**src/rtl/loader_defs.sv**
```systemverilog
// Shared definitions for the program loader: FSM states and frame geometry.
package loader_defs;

    typedef enum logic [2:0] {
        ST_IDLE,
        ST_LEN_HI,
        ST_LEN_LO,
        ST_DATA,
        ST_CHECK,
        ST_DONE,
        ST_ERROR
    } state_t;

    localparam int unsigned LEN_BYTES  = 2;
    localparam int unsigned WORD_BYTES = 4;

endpackage

```
**src/rtl/loader_word_asm.sv**
```systemverilog
// Big-endian word assembler: shifts bytes in, pulses word_ready the cycle after the 4th byte.
module loader_word_asm
    import loader_defs::*;
#(
    parameter int unsigned DATA_W = 32
) (
    input  logic              clk,
    input  logic              reset,
    input  logic              clear,
    input  logic [7:0]        byte_in,
    input  logic              byte_valid,
    output logic [DATA_W-1:0] word,
    output logic [1:0]        byte_cnt,
    output logic              word_ready
);

    always_ff @(posedge clk or posedge reset) begin
        if (reset) begin
            word       <= '0;
            byte_cnt   <= '0;
            word_ready <= 1'b0;
        end else begin
            word_ready <= 1'b0;
            if (clear) begin
                byte_cnt <= '0;
            end else if (byte_valid) begin
                word       <= {word[DATA_W-9:0], byte_in};
                byte_cnt   <= byte_cnt + 2'd1;
                word_ready <= (byte_cnt == 2'(WORD_BYTES - 1));
            end
        end
    end

endmodule

```
**src/rtl/prog_loader.sv**
```systemverilog
// Framed byte-stream loader writing instruction memory, then releasing the CPU on a good checksum.
module prog_loader
    import loader_defs::*;
#(
    parameter int unsigned ADDR_W     = 11,
    parameter int unsigned DATA_W     = 32,
    parameter int unsigned START_ADRS = 1
) (
    input  logic              clk,
    input  logic              reset,
    input  logic              start,
    input  logic [7:0]        in_data,
    input  logic              in_valid,
    output logic              in_ready,
    output logic [DATA_W-1:0] w_instruction,
    output logic              w_enable,
    output logic [ADDR_W-1:0] w_adrs,
    output logic              cpu_en,
    output logic              busy,
    output logic              done,
    output logic              error,
    output logic [15:0]       words_written
);

    state_t      state, state_next;
    logic [15:0] length;
    logic [15:0] words_rx;
    logic [7:0]  checksum;
    logic        adrs_full;
    logic        transfer;
    logic        start_ok;
    logic        asm_ld;
    logic        last_byte;
    logic        last_word;
    logic        overflow;
    logic [1:0]  byte_cnt;
    logic        word_ready;

    assign transfer  = in_valid & in_ready;
    assign start_ok  = start & (state inside {ST_IDLE, ST_DONE, ST_ERROR});
    assign asm_ld    = transfer & (state == ST_DATA);
    assign last_byte = asm_ld & (byte_cnt == 2'(WORD_BYTES - 1));
    assign last_word = (words_rx == length - 16'd1);
    // adrs_full marks that the top address already holds a word; a further word has nowhere to go
    assign overflow  = word_ready & adrs_full;
    assign w_enable  = word_ready & ~adrs_full;

    assign in_ready = state inside {ST_LEN_HI, ST_LEN_LO, ST_DATA, ST_CHECK};
    assign busy     = in_ready;
    assign done     = (state == ST_DONE);
    assign cpu_en   = (state == ST_DONE);
    assign error    = (state == ST_ERROR);

    loader_word_asm #(.DATA_W(DATA_W)) u_word_asm (
        .clk        (clk),
        .reset      (reset),
        .clear      (start_ok),
        .byte_in    (in_data),
        .byte_valid (asm_ld),
        .word       (w_instruction),
        .byte_cnt   (byte_cnt),
        .word_ready (word_ready)
    );

    always_ff @(posedge clk or posedge reset) begin
        if (reset) state <= ST_IDLE;
        else       state <= state_next;
    end

    always_comb begin
        state_next = state;
        unique case (state)
            ST_IDLE, ST_DONE, ST_ERROR: if (start) state_next = ST_LEN_HI;
            ST_LEN_HI: if (transfer) state_next = ST_LEN_LO;
            ST_LEN_LO: if (transfer)
                state_next = ({length[15:8], in_data} == 16'd0) ? ST_CHECK : ST_DATA;
            ST_DATA:   if (last_byte && last_word) state_next = ST_CHECK;
            ST_CHECK:  if (transfer)
                state_next = (in_data == checksum) ? ST_DONE : ST_ERROR;
            default:   state_next = ST_IDLE;
        endcase
        // The final strobe may overlap the checksum byte; an overflow there still wins
        if (overflow) state_next = ST_ERROR;
    end

    always_ff @(posedge clk or posedge reset) begin
        if (reset) begin
            length        <= '0;
            words_rx      <= '0;
            checksum      <= '0;
            w_adrs        <= ADDR_W'(START_ADRS);
            words_written <= '0;
            adrs_full     <= 1'b0;
        end else if (start_ok) begin
            length        <= '0;
            words_rx      <= '0;
            checksum      <= '0;
            w_adrs        <= ADDR_W'(START_ADRS);
            words_written <= '0;
            adrs_full     <= 1'b0;
        end else begin
            if (transfer && (state inside {ST_LEN_HI, ST_LEN_LO, ST_DATA}))
                checksum <= checksum ^ in_data;
            if (transfer && state == ST_LEN_HI) length[15:8] <= in_data;
            if (transfer && state == ST_LEN_LO) length[7:0]  <= in_data;
            if (last_byte) words_rx <= words_rx + 16'd1;
            if (w_enable) begin
                words_written <= words_written + 16'd1;
                if (w_adrs == '1) adrs_full <= 1'b1;
                else              w_adrs    <= w_adrs + ADDR_W'(1);
            end
        end
    end

endmodule

```
**config.mk**
```make
export PLATFORM = ihp-sg13g2
export DESIGN_NAME = prog_loader
export DESIGN_NICKNAME = d
export VERILOG_FILES = /design/src/rtl/loader_defs.sv /design/src/rtl/loader_word_asm.sv /design/src/rtl/prog_loader.sv
export SDC_FILE = /design/constraint.sdc
export NUM_CORES = 1
export LEC_CHECK = 0
export ABC_AREA = 1
export BUFFER_PORTS_ARGS = -buffer_cell sg13g2_buf_2
export CAP_MARGIN = 20
export CORE_MARGIN = 35
export CORE_UTILIZATION = 30
export CTS_BUF_LIST = sg13g2_buf_8 sg13g2_buf_16
export DETAILED_ROUTE_END_ITERATION = 12
export MAX_ROUTING_LAYER = Metal4
export PLACE_DENSITY = 0.52
export SLEW_MARGIN = 10
export SYNTH_ARGS = -nofsm -noshare
export SYNTH_HDL_FRONTEND = slang
export SYNTH_SLANG_ARGS = --single-unit
```
**constraint.sdc**
```tcl
create_clock -name clk -period 3.25 [get_ports clk]
set_input_delay 0.325 -clock clk [delete_from_list [all_inputs] [get_ports clk]]
set_output_delay 0.325 -clock clk [all_outputs]
set_load 0.05 [all_outputs]
```
==> results of run 1 <==
[cell families (layout without fill, tap and decap cells)]
family | Yosys count | count (layout) | share of synthesized area, %
AO/OA/AOI/OAI | 65 | 65 | 6.195
XOR/XNOR | 21 | 21 | 3.193
buffers and inverters | 108 | 225 | 7.222
flip-flops | 106 | 106 | 54.39
multiplexers | 16 | 16 | 3.041
AND/OR/NAND/NOR | 291 | 291 | 25.96
[worst min-delay path: cells and delay by family]
kind,cells,cell delay [ns]
buf+inv,1,0.10
simple gates,1,0.05
compound gates,1,0.04
[state kept, by name (all words and copies together), names as in the netlist]
name,cells
adrs_full,1
u_word_asm.byte_cnt,2
u_word_asm.word,32
u_word_asm.word_ready,1
length,16
words_written,16
w_adrs,11
state,3
words_rx,16
checksum,8
[power breakdown]
part           internal [mW]  total [mW]  switching, mW
sequential              2.25        2.42          0.165
combinational          0.449        1.37          0.918
clock                  0.743        1.12          0.377
[layer usage]
metal | vias to the layer above | wire, um | GRT usage, %
Metal3 | 45 | 8796 | 7.104
Metal4 | 0 | 277 | 0
Metal1 | 2255 | - | -
Metal2 | 1902 | 9840 | 9.926
Metal5 | - | 0 | -
[worst max-delay path by stage]
stage,slack [ns],depth (start not counted),startpoint,endpoint
after floorplan,0.90,1,reset,adrs_full
after global placement,1.29,12,state[0],words_written[13]
after detailed placement,1.17,12,state[0],words_written[13]
after CTS,1.13,16,length[1],state[2]
after global routing,0.83,16,length[1],state[1]
final,1.15,16,length[1],state[2]
[area by class of cell]
type	instances	share of cell area (%)
timing repair buffer	117	8.912
clock inverter	6	0.2944
clock buffer	17	6.754
inverter	85	4.203
sequential	106	46.80
multi-input combinational	393	33.03
[per-stage QoR]
stage	area [um2]	util, %	setup WS [ns]	total power [mW]
final	11100	35.83	1.154	4.906
after detailed placement	10310	33.31	1.168	3.821
after global routing	11100	35.83	0.8253	5.163
after CTS	11100	35.83	1.131	4.964
after floorplan	9547	-	0.8953	3.449
after global placement	10310	33.31	1.287	3.795
[layout by cell type (no fill, tap or decap), drive strengths merged, types with 9 or more instances in the layout]
cell type,instances
mux2,16
nor2,79
nand4,10
nor3,48
nand2,91
nand3,35
inv,91
buf,134
dfrbpq,106
a21oi,23
nand2b,9
nor2b,14
xnor2,13
o21ai,41
==> metrics.txt, run 1 <==
worst reg-to-reg setup slack 1.15 ns; min-delay src in_data[7]; WL/cell 26.13 um; cts hold-fix bufs 0; Ys Warns 1; HP Class in -> reg; Seq/Total Area, Yosys 54.39%; DRC violations left 0; most common cell in the netlist dfrbpq_1; worst r2r src length[1]; fmax 477.0 MHz; worst reg-to-reg path cell count 16; static leakage 1297 nW; Placed Cells 701; Final Skew 0.01940 ns; Fill cells 1997; status finished, violations left; max incr delay on CP 0.30 ns; Post-Synthesis Net Count 619; endpoints failing setup 0; Hold Crit Depth 3; n_diodes 0; synthesized flop and latch total 106; CP Max Fanout 6; RSZ-0062 raised after global routing false; Post-Syn Instances 607; Reg2Reg Capture Point state[2]; required time of the critical path 3.42 ns; CP Cell Sequence nor2_2 -> nand4_1 -> nor3_2 -> nand3_1 -> nor3_2 -> nand2_1 -> nand2_1 -> nand2_2 -> nor2_2 -> nor2b_2 -> nand2_2 -> nand2_2 -> nand2_2 -> nand2_2 -> nand2_2 -> nand2_2; delay-heaviest family, CP simple AND/OR/NAND/NOR gates; multi-input logic area 3665 um2; Longest Clk Path Bufs 2; initial core utilization 30.83%; hold endpoint length[7]; failing checks fanout limit; antenna-violating nets left 0; final hold vios 0; Resize count post-CTS 0; largest net degree at the start of global routing 17; Routed WL 18.92 mm; Synth area leaders dfrbpq_1 (54%), nand2_1 (5.7%), nor2_1 (5.6%), inv_1 (4.7%), nor3_1 (4.2%); worst-margin pin slew 0.4194 ns; TritonCTS clock tree done; post-synth cell types 25; H-Tree Depth 4; die width 248.4 um; CTS buffer count 17; CTS root buf buf_8; max-fanout violation count 1; total track usage 5.788%; Slew Viols, Final 0; Vias/cell 5.804; tap cells 0; Critical Path AT 2.27 ns; Max-cap violations 0; relative slew slack 83.27%; Initial DRT Pass Iterations 4; core area 30960 um2; Cell Area, Synth 9547 um2; Crit Path Class reg -> reg; Port Buf Inserts 76; PD cells 442.2 nW/um2; worst hold slack 0.2580 ns; postcts setup bufs 0; Synth area leader dfrbpq_1; syn_area_per_cell 15.73 um2; Worst path most repeated cell nand2_2; CP max-delay cell nand3_1; setup total negative slack 0 ns; number of antenna violations at the first check in global routing 0; Ports 77; Clock transition at path regs 0.03 ns; Area Overhead vs Synth 16.21%; Tcrit/Tclk final 64.50%; global route overflow 0; CTS Sinks 106; Final Critical Period 2.096 ns; die area 61700 um2; Post-synth top cells dfrbpq_1 (106), inv_1 (83), nand2_1 (75), nor2_1 (74), nor3_1 (44); via count 4202; vias in the first global route 4536; type of destination of the critical path register; Reg area 5193 um2; layout cell share with drive strength beyond 1 17.27%; routability cong. 0.6378; Setup crit start kind register; DR iter-0 viols 190; Clock Latency Late Sink 0.31 ns; Max VDD drop 3.946 mV; Die Ht 248.4 um; Crit path buffers/inverters 0; row cnt 46; global-route wire length before repair 29.94 mm; Top FF cell, synth dfrbpq_1; Final HPWL DP 15.28 mm; Yosys top cell area share 54.39%; Final nets 732; non-filler instance count after layout 724
No activity file was read; power rests on OpenSTA's default activity.
==> run 2: changes to the inputs <==
- ABC_AREA: 1 -> 0
- PLACE_DENSITY: 0.52 -> 0.53
- clock period: 3.25 -> 1.82 ns (I/O delays scaled with it)
==> run 2 against run 1 <==
The flow still finishes with violations (fanout limit). Synthesized cell count shrank 4.6%. Register-to-register slack worse by 1.0 ns. Hold slack worse by 0.15 ns. Routed wire length up 7.7%.
==> metrics.txt, run 2 <==
Reg area 5193 um2 (unchanged); syn_area_per_cell 17.43 um2 (+11%); multi-input logic area 4438 um2 (+21%); WL/cell 29.86 um (+14%); Placed Cells 659 (-6.0%); tap cells 0 (unchanged); cts hold-fix bufs 0 (unchanged); die width 253.4 um (+2.0%); relative slew slack 80.28% (-3.0 points); Post-Syn Instances 579 (-4.6%); post-synth cell types 33 (+32%); post-synthesis simple-gate area fraction 21.88% (-4.1 points); endpoints failing setup 0 (unchanged); largest net degree at the start of global routing 17 (unchanged); worst-margin pin slew 0.4944 ns (+0.07498 ns); Final HPWL DP 16.05 mm (+5.0%); via count 4268 (+1.6%); status finished, violations left; worst r2r src length[1]; CTS root buf buf_8; most common cell in the netlist dfrbpq_1; post-route cell area 11600 um2 (+4.5%); Longest Clk Path Bufs 2 (unchanged); postcts setup bufs 0 (unchanged); synthesized flop and latch total 106 (unchanged); Initial DRT Pass Iterations 4 (unchanged); vias in the first global route 4516 (-0.44%); Port Buf Inserts 76 (unchanged); hold endpoint length[4]; initial core utilization 30.98% (+0.15 points); compound-cell area share of the yosys netlist 5.697% (-0.50 points); Die Ht 253.4 um (+2.0%); CTS buffer count 17 (unchanged); type of destination of the critical path register; Max-cap violations 0 (unchanged); internal power 6.843 mW (+99%); uppermost layer routed Metal4; Crit Path Class reg -> reg; Synth area leaders dfrbpq_1 (51%), xor2_1 (6.9%), mux2_1 (6.5%), nand2_1 (5.2%), nor2_1 (4.8%); Sw Ratio 31.73% (+2.0 points); Final Skew 0.005360 ns (-0.01405 ns); Ports 77 (unchanged); die area 64220 um2 (+4.1%); Metal2 WL 10.63 mm (+8.1%); CTS Sinks 106 (unchanged); total track usage 5.857% (+0.069 points); placed inst area 10820 um2 (+4.9%); worst reg-to-reg path cell count 6 (-10); number of antenna violations at the first check in global routing 0 (unchanged); Final Critical Period 1.666 ns (-0.4300 ns); P_sw 3.181 mW (+120%); non-filler instance count after layout 682 (-5.8%); Vias/cell 6.258 (+7.8%); commonest non-fill, non-tap cell in the layout dfrbpq_1; Synth area leader dfrbpq_1; Slew Viols, Final 0 (unchanged); n_diodes 0 (unchanged); PD cells 864.3 nW/um2 (+95%); Max VDD drop 9.290 mV (+140%); DRC violations left 0 (unchanged); row cnt 47 (+2.2%); antenna-violating nets left 0 (unchanged); Cell Area, Synth 10090 um2 (+5.7%); final hold vios 0 (unchanged); global-route wire length before repair 31.69 mm (+5.8%); post-synthesis mux area share 6.471% (+3.4 points); RSZ-0062 raised after global routing false; min-delay src in_data[4]; largest family of logic cells by synthesized area simple AND/OR/NAND/NOR gates; Routed WL 20.37 mm (+7.7%); Ys Warns 1 (unchanged); core area 32580 um2 (+5.2%); most frequent cells in the layout dfrbpq_1 (106), buf_2 (78), nand2_1 (72), nor2_1 (67), xor2_1 (48); Fill cells 2066 (+3.5%); Final Total Pwr 10.03 mW (+100%); TritonCTS clock tree done; xor/xnor share of the synthesized area 9.923% (+6.7 points); Yosys top cell area share 51.45% (-2.9 points); Final nets 690 (-5.7%); Hold Crit Depth 3 (unchanged); DR iter-0 viols 202 (+6.3%); Clock transition at path regs 0.03 ns (about the same); clock share of power 20.1% (-2.7 points); setup total negative slack 0 ns (unchanged); static leakage 1374 nW (+5.9%); Setup crit start kind register; max-fanout violation count 1 (unchanged); routability cong. 0.6497 (+1.9%); Area Overhead vs Synth 14.92%; failing checks fanout limit; Metal3 wire length 9.538 mm (+8.4%); Top reg by flops u_word_asm.word; Top FF cell, synth dfrbpq_1; fin util 35.61% (-0.22 points); required time of the critical path 2.00 ns (-1.42 ns); worst reg-to-reg setup slack 0.15 ns (-1.00 ns); fmax 600.1 MHz (+26%); Critical Path AT 1.85 ns (-0.42 ns); max reg flops 32 (unchanged); Post-synth top cells dfrbpq_1 (106), nand2_1 (72), nor2_1 (67), xor2_1 (48), buf_1 (38); Reg2Reg Capture Point state[2]; Tcrit/Tclk final 91.55% (+27 points); Seq/Total Area, Yosys 51.45% (-2.9 points); Clock Latency Late Sink 0.30 ns (about the same); Detail Route Metal4 WL 194 um (-30%); H-Tree Depth 4 (unchanged); Resize count post-CTS 0 (unchanged); combinational power share 32.1% (+4.2 points); global route overflow 0 (unchanged); HP Class in -> reg; Seq pwr share 47.8% (-1.5 points); layout cell share with drive strength beyond 1 15.98% (-1.3 points); CP Max Fanout 8 (+2); Post-Synthesis Net Count 591 (-4.5%)
[run 2: cell count changes after synthesis, moves of 8 or more]
| cell | previous run | this run |
|---|---|---|
| o21ai_1 | 41 | 19 |
| inv_1 | 83 | 15 |
| nor3_1 | 44 | 12 |
| buf_1 | 17 | 38 |
| xnor2_1 | 13 | 21 |
| nand3_1 | 35 | 12 |
| xor2_1 | 8 | 48 |
| nand2_2 | 16 | 0 |
| a221oi_1 | 0 | 10 |
| and2_1 | 0 | 14 |
| mux2_1 | 16 | 36 |
[run 2: layer usage]
metal	vias to the layer above	global-route usage, %
Metal5	-	-
Metal3	53	7.131
Metal4	0	0
Metal1	2214	-
Metal2	2001	10.12
[run 2: logic make-up (layout without fill, tap and decap cells)]
| logic type | count (synthesis) | in the layout |
|---|---|---|
| compound gates | 56 | 56 |
| mux | 36 | 36 |
| flops | 106 | 106 |
| simple gates | 250 | 250 |
| xor+xnor | 69 | 69 |
| buf+inv | 62 | 165 |
[run 2: metrics by stage]
step           hold slack [ns]  worst slack (ns)
6_report                0.1054            0.1537
5_1_grt                0.08693           0.05561
4_1_cts                0.09070            0.1774
3_5_place_dp            0.3033            0.1896
3_3_place_gp            0.3014            0.2996
2_1_floorplan           0.2943            0.3292
[run 2: worst max-delay path by stage]
stage | startpoint | end | cells past startpoint
6_report | length[1] | state[2] | 6
2_1_floorplan | words_written[0] | words_written[15] | 6
4_1_cts | length[2] | state[2] | 6
3_3_place_gp | length[1] | state[2] | 6
5_1_grt | length[2] | state[2] | 6
3_5_place_dp | length[1] | state[2] | 6
[run 2: layout make-up]
| type | instances | area share [%] |
|---|---|---|
| Clock buffer | 17 | 6.460 |
| Clock inverter | 6 | 0.2816 |
| Inverter | 16 | 0.7821 |
| Multi-Input combinational cell | 411 | 38.26 |
| Sequential cell | 106 | 44.77 |
| Timing Repair Buffer | 126 | 9.448 |
[run 2: power by group through the flow]
stage	Clock [mW]	Combinational, mW	Sequential, mW
final	2.02	3.22	4.79
after global routing	2.13	3.50	4.88
after CTS	2.06	3.27	4.79
after detailed placement	0	3.25	4.82
after global placement	0	3.21	4.77
after floorplan	0	1.67	5.41
[run 2: critical path, cell delays in order (launching register included)]
cell	delay, ns
dfrbpq_1	0.24
nor4_2	0.33
and3_1	0.27
xnor2_1	0.12
or4_1	0.19
nor4_2	0.24
a21o_1	0.16
==> run 3: changes to the inputs <==
- SYNTH_HIERARCHICAL: default -> 1
==> run 3 against run 2 <==
The flow still finishes with violations (fanout limit). Power is 8.0% lower. Routed wire length fell by 1.9%. Maximum frequency up 4.4%. Clock-buffer cell count unchanged.
==> metrics.txt, run 3 <==
Initial DRT Pass Iterations 4 (unchanged); H-Tree Depth 4 (unchanged); Cell Area, Synth 10010 um2 (-0.81%); CP max-delay cell dfrbpq_1; core area 32410 um2 (-0.52%); Crit Path Class reg -> reg; postcts setup bufs 0 (unchanged); Final HPWL DP 15.98 mm (-0.43%); CP Max Fanout 8 (unchanged); CTS Sinks 106 (unchanged); post-synth cell types 33 (unchanged); number of antenna violations at the first check in global routing 0 (unchanged); WL/cell 30.01 um (+0.49%); most common cell in the netlist dfrbpq_1; multi-input logic area 4329 um2 (-2.5%); Setup crit start kind register; xor/xnor share of the synthesized area 10.15% (+0.23 points); global route overflow 0 (unchanged); Crit path buffers/inverters 5 (+5); Yosys top cell area share 51.87% (+0.42 points); CTS root buf buf_8; max incr delay on CP 0.20 ns (-0.13 ns); die area 63850 um2 (-0.59%); die width 252.7 um (-0.29%); HP Class in -> reg; global-route wire length before repair 30.89 mm (-2.5%); Clock transition at path regs 0.03 ns (about the same); worst hold slack 0.09179 ns (-0.01357 ns); via count 4124 (-3.4%); Critical Path AT 1.77 ns (-0.08 ns); max reg flops 32 (unchanged); delay-heaviest family, CP buffers and inverters; TritonCTS clock tree done; Setup crit start state[2]; Post-Synthesis Net Count 568 (-3.9%); routability cong. 0.6275 (-3.4%); Ys Warns 4 (+3); Max-cap violations 0 (unchanged); Top FF cell, synth dfrbpq_1; failing checks fanout limit; most frequent cells in the layout dfrbpq_1 (106), buf_2 (81), nor2_1 (66), nand2_1 (66), xor2_1 (49); DP Worst Slack 0.1654 ns (-0.02418 ns); CTS buffer count 17 (unchanged); static leakage 1373 nW (about the same); Final Critical Period 1.596 ns (-0.07019 ns); max-fanout violation count 1 (unchanged); worst reg-to-reg path cell count 9 (+3); Reg area 5193 um2 (unchanged); Ports 77 (unchanged); worst-margin pin slew 0.4397 ns (-0.05471 ns); Hold Crit Depth 3 (unchanged); Placed Cells 643 (-2.4%); Fill cells 2071 (+0.24%); total track usage 5.734% (-0.12 points); Clock Latency Late Sink 0.30 ns (about the same); type of destination of the critical path register; fin util 35.21% (-0.40 points); Final Total Pwr 9.225 mW (-8.0%); Reg2Reg Capture Point length[15]; placed inst area 10620 um2 (-1.8%); Tcrit/Tclk final 87.70% (-3.9 points); PD cells 808.6 nW/um2 (-6.4%); endpoints failing setup 0 (unchanged); n_diodes 0 (unchanged); commonest non-fill, non-tap cell in the layout dfrbpq_1; DRC violations left 0 (unchanged); post-synthesis simple-gate area fraction 21.06% (-0.82 points); status finished, violations left; fmax 626.5 MHz (+4.4%); required time of the critical path 2.00 ns (about the same); Final Skew 0.004384 ns (-0.0009752 ns); non-filler instance count after layout 666 (-2.3%); Routed WL 19.99 mm (-1.9%); largest net degree at the start of global routing 17 (unchanged); layout cell share with drive strength beyond 1 15.92% (-0.066 points); post-synthesis mux area share 6.760% (+0.29 points); row cnt 47 (unchanged); worst r2r src state[2]; worst setup margin 0.2239 ns (+0.07019 ns); CP Cell Sequence buf_1 -> inv_1 -> a21oi_1 -> a21oi_1 -> nor2_2 -> buf_1 -> buf_1 -> buf_1 -> o21ai_1; Top reg by flops u_word_asm/word; Final nets 674 (-2.3%); Longest Clk Path Bufs 2 (unchanged); Worst path most repeated cell buf_1; Max VDD drop 18.35 mV (+98%); Synth area leaders dfrbpq_1 (52%), xor2_1 (7.1%), mux2_1 (6.2%), nor2_1 (4.9%), nand2_1 (4.8%); Post-synth top cells dfrbpq_1 (106), nor2_1 (67), nand2_1 (66), xor2_1 (49), mux2_1 (34); Post-Syn Instances 556 (-4.0%); synthesized flop and latch total 106 (unchanged); DR iter-0 viols 159 (-21%); antenna-violating nets left 0 (unchanged); relative slew slack 82.46% (+2.2 points); Vias/cell 6.192 (-1.1%); Synth area leader dfrbpq_1; syn_area_per_cell 18.01 um2 (+3.3%); Area Overhead vs Synth 13.95%; Crit path depth 9 (+3); largest family of logic cells by synthesized area simple AND/OR/NAND/NOR gates; setup total negative slack 0 ns (unchanged); initial core utilization 30.90% (-0.089 points); crit path to length[15]; Seq/Total Area, Yosys 51.87% (+0.42 points); vias in the first global route 4481 (-0.78%); post-route cell area 11410 um2 (-1.6%); Die Ht 252.7 um (-0.29%); Port Buf Inserts 76 (unchanged); worst reg-to-reg setup slack 0.22 ns (+0.07 ns); RSZ-0062 raised after global routing false; final hold vios 0 (unchanged); Slew Viols, Final 0 (unchanged); tap cells 0 (unchanged); compound-cell area share of the yosys netlist 5.236% (-0.46 points)
run 3: cell types whose count changed in the layout (fill, tap and decap cells not counted), sizes merged, moves of 4 or more:
cell / change
a21oi: -9
a221oi: -4
and2: -7
and4: -5
buf: -6
nand2: -6
nand3: +6
nor2b: -4
o21ai: +8
or2: -4
or3: +5
run 3: power by group:
part           internal [mW]  total, mW  switching [mW]
Sequential              4.06       4.47           0.407
Clock                   1.33       2.00           0.678
Combinational           1.09       2.75            1.66
run 3: worst min path at each step:
stage | startpoint | endpoint | slack, ns
floorplan | u_word_asm/byte_cnt[1] | u_word_asm/word_ready | 0.27
CTS | in_data[1] | length[1] | 0.07
finish | in_data[1] | length[1] | 0.09
detailed placement | u_word_asm/byte_cnt[1] | u_word_asm/word_ready | 0.30
global route | in_data[1] | length[1] | 0.08
global placement | u_word_asm/byte_cnt[1] | u_word_asm/word_ready | 0.30
run 3: cells by family (layout without fill, tap and decap cells):
family,after synthesis,after routing
flip-flops,106,106
AND/OR/NAND/NOR,242,242
multiplexers,37,37
AO/OA/AOI/OAI,52,52
buffers and inverters,49,159
XOR/XNOR,70,70
run 3: metal layers:
metal	vias up	wire length, um	track usage (%)
Metal2	1901	10640	9.975
Metal3	54	9053	6.923
Metal5	-	0	-
Metal4	0	294	0
Metal1	2169	-	-
run 3: area by class of cell:
cell class / instances / share of cell area (%)
Multi-Input combinational cell: 401 / 37.95
Clock buffer: 17 / 6.568
Clock inverter: 6 / 0.2863
Sequential cell: 106 / 45.52
Timing Repair Buffer: 120 / 8.922
Inverter: 16 / 0.7634
run 3: tightest hold or removal path: cells and delay by family:
kind                   cells  cell delay (ns)
buffers and inverters      1             0.09
AOI/OAI and AO/OA          1             0.04
and+or+nand+nor            1             0.04
run 3: timing repair:
item,in CTS,in global routing
hold buffers,0,0
gates resized for setup,0,1
endpoints found under the setup margin,0,1
